**config.mk**
```make
export PLATFORM = asap7
export DESIGN_NAME = subcarrier_integrator
export DESIGN_NICKNAME = d
export VERILOG_FILES = /design/src/rtl/subcarrier_integrator.sv
export SDC_FILE = /design/constraint.sdc
export NUM_CORES = 2
export LEC_CHECK = 0
export CORE_MARGIN = 2
export CORE_UTILIZATION = 33
export CORNER = TC
export DETAILED_ROUTE_END_ITERATION = 10
export DONT_BUFFER_PORTS = 1
export PLACE_DENSITY = 0.51
export SLEW_MARGIN = 10
export SYNTH_ARGS = -nofsm -noshare
export SYNTH_HDL_FRONTEND = slang
export SYNTH_SLANG_ARGS = --single-unit
```
**constraint.sdc**
```tcl
# times in ps, capacitances in fF
create_clock -name clock -period 420 [get_ports clock]
set_clock_uncertainty 15 [all_clocks]
set_input_delay 84 -clock clock [delete_from_list [all_inputs] [get_ports clock]]
set_output_delay 84 -clock clock [all_outputs]
set_load 3 [all_outputs]
```
**src/rtl/subcarrier_integrator.sv**
```systemverilog
// subcarrier_integrator: integrates NUM_SC baseband I/Q streams over each
// frequency dwell and serialises the latched sums as a framed beat sequence
// (header, I window per channel, Q window per channel, record count).
// Optional feature macro: SUBCARRIER_INTEGRATOR_SATURATE_EN
//   defined   -> saturating accumulators and clamped output window
//   undefined -> two's-complement wrap and plain bit-slice window
module subcarrier_integrator #(
    parameter int unsigned NUM_SC    = 4,
    parameter int unsigned ACC_WIDTH = 36,
    parameter int unsigned OUT_SHIFT = 4
) (
    input  logic                   clock,
    input  logic                   reset_n,
    input  logic                   record,
    input  logic                   freq_step,
    input  logic [16*NUM_SC-1:0]   bb_i,
    input  logic [16*NUM_SC-1:0]   bb_q,
    input  logic                   data_out_strobe,
    output logic                   out_valid,
    output logic [15:0]            i_out,
    output logic [15:0]            q_out,
    output logic                   overrun
);

    localparam int unsigned NBEATS = 2 * NUM_SC + 2;
    localparam int unsigned BW     = $clog2(NBEATS);
    localparam logic [BW-1:0] LAST_BEAT = BW'(NBEATS - 1);

    typedef enum logic {
        ST_IDLE = 1'b0,
        ST_SEND = 1'b1
    } state_e;

    state_e                       state_q, state_d;
    logic [BW-1:0]                beat_q, beat_d;
    logic [7:0]                   seq_q, seq_d;
    logic [7:0]                   seq_lat_q, seq_lat_d;
    logic [15:0]                  rec_q, rec_d;
    logic [15:0]                  rec_lat_q, rec_lat_d;
    logic                         ovr_q, ovr_d;
    logic signed [ACC_WIDTH-1:0]  acci_q [NUM_SC];
    logic signed [ACC_WIDTH-1:0]  acci_d [NUM_SC];
    logic signed [ACC_WIDTH-1:0]  accq_q [NUM_SC];
    logic signed [ACC_WIDTH-1:0]  accq_d [NUM_SC];
    logic [31:0]                  lati_q [NUM_SC];
    logic [31:0]                  lati_d [NUM_SC];
    logic [31:0]                  latq_q [NUM_SC];
    logic [31:0]                  latq_d [NUM_SC];

    logic                         accept_c;
    logic                         last_c;
    logic [31:0]                  word_c;

    // Add one sign-extended sample to an accumulator (wrap or clamp).
    function automatic logic signed [ACC_WIDTH-1:0] acc_add(
        input logic signed [ACC_WIDTH-1:0] a,
        input logic signed [15:0]          s
    );
`ifdef SUBCARRIER_INTEGRATOR_SATURATE_EN
        logic signed [ACC_WIDTH:0] sum;
        sum = (ACC_WIDTH + 1)'(a) + (ACC_WIDTH + 1)'(s);
        if (sum[ACC_WIDTH] != sum[ACC_WIDTH-1]) begin
            if (sum[ACC_WIDTH]) begin
                return {1'b1, {(ACC_WIDTH - 1){1'b0}}};
            end else begin
                return {1'b0, {(ACC_WIDTH - 1){1'b1}}};
            end
        end
        return sum[ACC_WIDTH-1:0];
`else
        return a + ACC_WIDTH'(s);
`endif
    endfunction

    // 32-bit output window starting at OUT_SHIFT.
    function automatic logic [31:0] win(input logic signed [ACC_WIDTH-1:0] a);
`ifdef SUBCARRIER_INTEGRATOR_SATURATE_EN
        logic signed [63:0] ext;
        ext = 64'(a) >>> OUT_SHIFT;
        if (ext > 64'sh0000_0000_7FFF_FFFF) begin
            return 32'h7FFF_FFFF;
        end else if (ext < 64'shFFFF_FFFF_8000_0000) begin
            return 32'h8000_0000;
        end
        return ext[31:0];
`else
        return 32'(64'(a) >>> OUT_SHIFT);
`endif
    endfunction

    assign accept_c = (state_q == ST_SEND) && data_out_strobe;
    assign last_c   = (beat_q == LAST_BEAT);

    // Next-state: accumulation, dwell-end latch/overrun, beat handshake.
    always_comb begin
        state_d   = state_q;
        beat_d    = beat_q;
        seq_d     = seq_q;
        seq_lat_d = seq_lat_q;
        rec_d     = rec_q;
        rec_lat_d = rec_lat_q;
        ovr_d     = ovr_q;
        acci_d    = acci_q;
        accq_d    = accq_q;
        lati_d    = lati_q;
        latq_d    = latq_q;

        if (freq_step) begin
            for (int k = 0; k < int'(NUM_SC); k++) begin
                acci_d[k] = '0;
                accq_d[k] = '0;
            end
            rec_d = '0;
            seq_d = seq_q + 8'd1;
            if ((state_q == ST_IDLE) || (accept_c && last_c)) begin
                for (int k = 0; k < int'(NUM_SC); k++) begin
                    lati_d[k] = win(acci_q[k]);
                    latq_d[k] = win(accq_q[k]);
                end
                rec_lat_d = rec_q;
                seq_lat_d = seq_q;
                state_d   = ST_SEND;
                beat_d    = '0;
            end else begin
                ovr_d = 1'b1;
                if (accept_c) begin
                    beat_d = beat_q + BW'(1);
                end
            end
        end else begin
            if (record) begin
                for (int k = 0; k < int'(NUM_SC); k++) begin
                    acci_d[k] = acc_add(acci_q[k], bb_i[16*k +: 16]);
                    accq_d[k] = acc_add(accq_q[k], bb_q[16*k +: 16]);
                end
                if (rec_q != 16'hFFFF) begin
                    rec_d = rec_q + 16'd1;
                end
            end
            if (accept_c) begin
                if (last_c) begin
                    state_d = ST_IDLE;
                    beat_d  = '0;
                end else begin
                    beat_d = beat_q + BW'(1);
                end
            end
        end
    end

    // State registers.
    always_ff @(posedge clock or negedge reset_n) begin
        if (!reset_n) begin
            state_q   <= ST_IDLE;
            beat_q    <= '0;
            seq_q     <= '0;
            seq_lat_q <= '0;
            rec_q     <= '0;
            rec_lat_q <= '0;
            ovr_q     <= 1'b0;
            for (int k = 0; k < int'(NUM_SC); k++) begin
                acci_q[k] <= '0;
                accq_q[k] <= '0;
                lati_q[k] <= '0;
                latq_q[k] <= '0;
            end
        end else begin
            state_q   <= state_d;
            beat_q    <= beat_d;
            seq_q     <= seq_d;
            seq_lat_q <= seq_lat_d;
            rec_q     <= rec_d;
            rec_lat_q <= rec_lat_d;
            ovr_q     <= ovr_d;
            acci_q    <= acci_d;
            accq_q    <= accq_d;
            lati_q    <= lati_d;
            latq_q    <= latq_d;
        end
    end

    // Beat mux: selects the presented word from the beat index only.
    always_comb begin
        word_c = 32'h8000_0000;
        if (state_q == ST_SEND) begin
            if (beat_q == '0) begin
                word_c = {16'h7FFE, seq_lat_q, 8'(NUM_SC)};
            end else if (last_c) begin
                word_c = {rec_lat_q, 16'h0000};
            end else begin
                for (int k = 0; k < int'(NUM_SC); k++) begin
                    if (beat_q == BW'(k + 1)) begin
                        word_c = lati_q[k];
                    end
                    if (beat_q == BW'(k + 1 + int'(NUM_SC))) begin
                        word_c = latq_q[k];
                    end
                end
            end
        end
    end

    assign out_valid = (state_q == ST_SEND);
    assign i_out     = word_c[31:16];
    assign q_out     = word_c[15:0];
    assign overrun   = ovr_q;

endmodule

```
==> impl_metrics.toml <==
[clocking]
htreeDepth = 2
clkTransAtPathRegs_ps = 16
numCtsBuffers = 40
cts_tree = "built"
clock_sinks = 598
clk_path_buf_depth = 3
clockRootBuffer = "BUFx16f"
clkLatencyLatePin_ps = 93

[hold_path]
hold_start = "bb_q[61]"
hp-class = "in -> reg"
hold_path_depth = 3

[setup_path]
cp.required_ps = 321
cp_max_fo = 5
r2r-start = "acci_q[72]$_DFFE_PN0P_"
cp-end-kind = "output pin"
start_kind = "flip-flop"
critPathCapture = "i_out[15]"
r2r_setup_slack_ps = -30
ff2ff_path_depth = 13
crit_start = "beat_q[0]$_DFFE_PN0P_"
r2r_end = "acci_q[102]$_DFFE_PN0P_"
arrival_ps = 431
critical_path_class = "reg -> out"

[layout]
drive_gt1_share_pct = 37.9
utilization_pct = 38.3
nNetsFinal = 6231
syn2layout_area_growth_pct = 14.8
n_antenna_cell = 0
fin_cells = 6541

[power]
p_sw_share_pct = 38.0
p_comb_share_pct = 46.9
clkPwrFrac_pct = 20.2
leakage_nw = 641
p_seq_share_pct = 32.9
power_switching_w = 0.00329
p_int_w = 0.00536
power-per-cell-area_nw_per_um2 = 10900
ir_drop_uv = 4460

[timing]
fin_setup_tns_ps = -3352
hold_viol_final = 0
slew_headroom_pct = -2.63
slew_violations = 12
min_period_ps = 530
rsz0062_at_grt = "yes"
tightestPinTransition_ps = 328
hold_ws_ps = 15.9
finalCritPeriodShare_pct = 126
setup_violations = 92
worst_slack_ps = -110
fmax_mhz = 1890

[yosys]
yosysUniqueCellTypes = 46
synthCells = 5205
syn_area_um2 = 691
yosys_warnings = 1
async_reset_ff_share_pct = 100
ys.flop_type = "DFFASRHQNx1"
synth_top_area_share_pct = 32.8
synth_top_cells_by_area = "DFFASRHQNx1, XNOR2x2, AND3x1, OA21x2, AOI21x1"
synth_top_area_cell = "DFFASRHQNx1"
synth.avg_cell_area_um2 = 0.133
ys_seq_area_share_pct = 32.8
synth-seq-cells = 598

[grt]
grt_pass1_vias = 46971
grt_max_degree = 181
grt_util_all_layers_pct = 9.76
grt.overflow.total = 0
grt_pass1_wl_um = 30100

[drt]
wl_um = 21100
dr.pass1.iters = 4
antenna_left = 0
drc = 0
vias = 54709
drt_iter0_markers = 1260
wl_m4_um = 2070
wl_m2_um = 8280
routedWlPerCell_um = 3.23
routed_via_density = 8.36
route.m3.wl_um = 10300

[floorplan]
die_w_um = 49.8
dieArea_um2 = 2480
core_area_um2 = 2070
io-pin-count = 167
initial_core_util_pct = 33.3
die_h_um = 49.8
row_count = 168

[place]
gp_congestion = 0.600
preCtsSetupSlack_ps = -45.4
io_buffers = 0
dp_hpwl_um = 15400
placed_cells_incl_taps = 6309

[run_status]
violations = "slew limit, setup timing"
status = "finished, violations left"

[run]
cap_violations = 0
==> critical path, stage by stage (launching register included) <==
cell,delay (ps)
DFFASRHQNx1,67
BUFx3,30
OR4x1,46
OA21x2,22
OA211x2,36
OA22x2,26
OA21x2,17
OA211x2,36
AO21x1,23
AO21x2,33
==> registers in the layout, summed over array words and instances, names as in the netlist, 4 cells and up <==
register	flops
beat_q	4
seq_lat_q	8
latq_q	128
lati_q	128
rec_q	16
acci_q	144
rec_lat_q	16
accq_q	144
seq_q	8
==> through the flow <==
| stage | area, µm² | power, W |
|---|---|---|
| 2_1_floorplan | 719 | 0.00578 |
| 5_1_grt | 793 | 0.00893 |
| 3_3_place_gp | 750 | 0.00673 |
| 4_1_cts | 783 | 0.00862 |
| 3_5_place_dp | 750 | 0.00674 |
| 6_report | 793 | 0.00865 |
==> cell usage in the layout, fill, tap and decap left out, types with 227 or more instances in the layout <==
cell type / synthesis / final
AND3x1: 476 / 469
DFFASRHQNx1: 598 / 598
AOI21x1: 333 / 333
XNOR2x2: 315 / 315
BUFx3: 2 / 484
INVx1: 365 / 349
NAND2x1: 325 / 321
TIEHIx1: 1 / 598
OA21x2: 398 / 398
AND2x2: 355 / 347
AO21x1: 240 / 227
==> cell type report <==
cell class	instances	area (µm²)
Tie cell	598	26.2
Timing Repair Buffer	642	67.6
Fill cell	10198	1280
Sequential cell	598	227
Multi-Input combinational cell	3845	422
Clock buffer	54	19.1
Clock inverter	18	2.89
Tap cell	421	12.3
Inverter	365	16.3
==> logic make-up after synthesis <==
| logic type | Yosys count | share of synthesized area, % |
|---|---|---|
| flops | 598 | 32.8 |
| fa+ha+maj | 42 | 0.882 |
| compound gates | 1562 | 26.3 |
| xor+xnor | 371 | 8.61 |
| simple gates | 1869 | 24.8 |
| buf+inv | 762 | 6.54 |
| other cells | 1 | 0.00633 |
==> Yosys cell counts, types with 8 or more instances <==
cell / n
MAJx2: 34
BUFx2: 390
OAI22x1: 16
OR3x1: 184
AO221x1: 27
AO21x1: 240
AO211x2: 12
AND5x1: 45
OR5x1: 45
OR4x1: 54
DFFASRHQNx1: 598
NOR2x1: 127
AOI221x1: 8
AO32x1: 55
OA22x2: 99
FAx1: 8
AOI21x1: 333
NAND2x1: 325
INVx1: 365
AO22x1: 61
AND4x1: 143
NAND3x1: 16
XNOR2x2: 315
OA31x2: 13
AOI211x1: 18
OAI21x1: 91
AND3x1: 476
OR2x2: 80
OA211x2: 136
NOR3x1: 17
OA21x2: 398
XOR2x2: 56
AND2x2: 355
OA222x2: 18
AOI22x1: 19
==> timing repair <==
item | in CTS | in global routing
hold endpoints to repair | 106 | 26
hold buffers | 60 | 2
pin swaps | 117 | 144
cloned | 3 | 4
gates resized for setup | 63 | 41
setup buffers | 45 | 42
endpoints found under the setup margin | 127 | 365
==> worst min path at each step <==
| stage | slack [ps] | endpoint |
|---|---|---|
| 2_1_floorplan | 40 | lati_q[91]$_DFFE_PN0P_ |
| 3_3_place_gp | 42 | seq_lat_q[1]$_DFFE_PN0P_ |
| 3_5_place_dp | 43 | rec_lat_q[10]$_DFFE_PN0P_ |
| 4_1_cts | 0.06 | acci_q[79]$_DFFE_PN0P_ |
| 5_1_grt | 8 | acci_q[38]$_DFFE_PN0P_ |
| 6_report | 16 | accq_q[13]$_DFFE_PN0P_ |
==> layer usage <==
layer	track usage [%]	share of wire (%)	up-vias
M7	0	0	-
M6	0	0	0
M5	1.44	2.3	0
M4	2.91	9.8	274
M3	20.0	49	2918
M2	23.0	39	31878
M1	-	-	19639
==> power by group through the flow <==
| stage | Clock (W) | Combinational [W] | Sequential (W) |
|---|---|---|---|
| floorplan | 0 | 0.00320 | 0.00258 |
| global route | 0.00182 | 0.00423 | 0.00287 |
| CTS | 0.00177 | 0.00400 | 0.00284 |
| global placement | 0 | 0.00385 | 0.00288 |
| detailed placement | 0 | 0.00387 | 0.00287 |
| finish | 0.00175 | 0.00406 | 0.00285 |
Power figures use the tool's default switching activity.
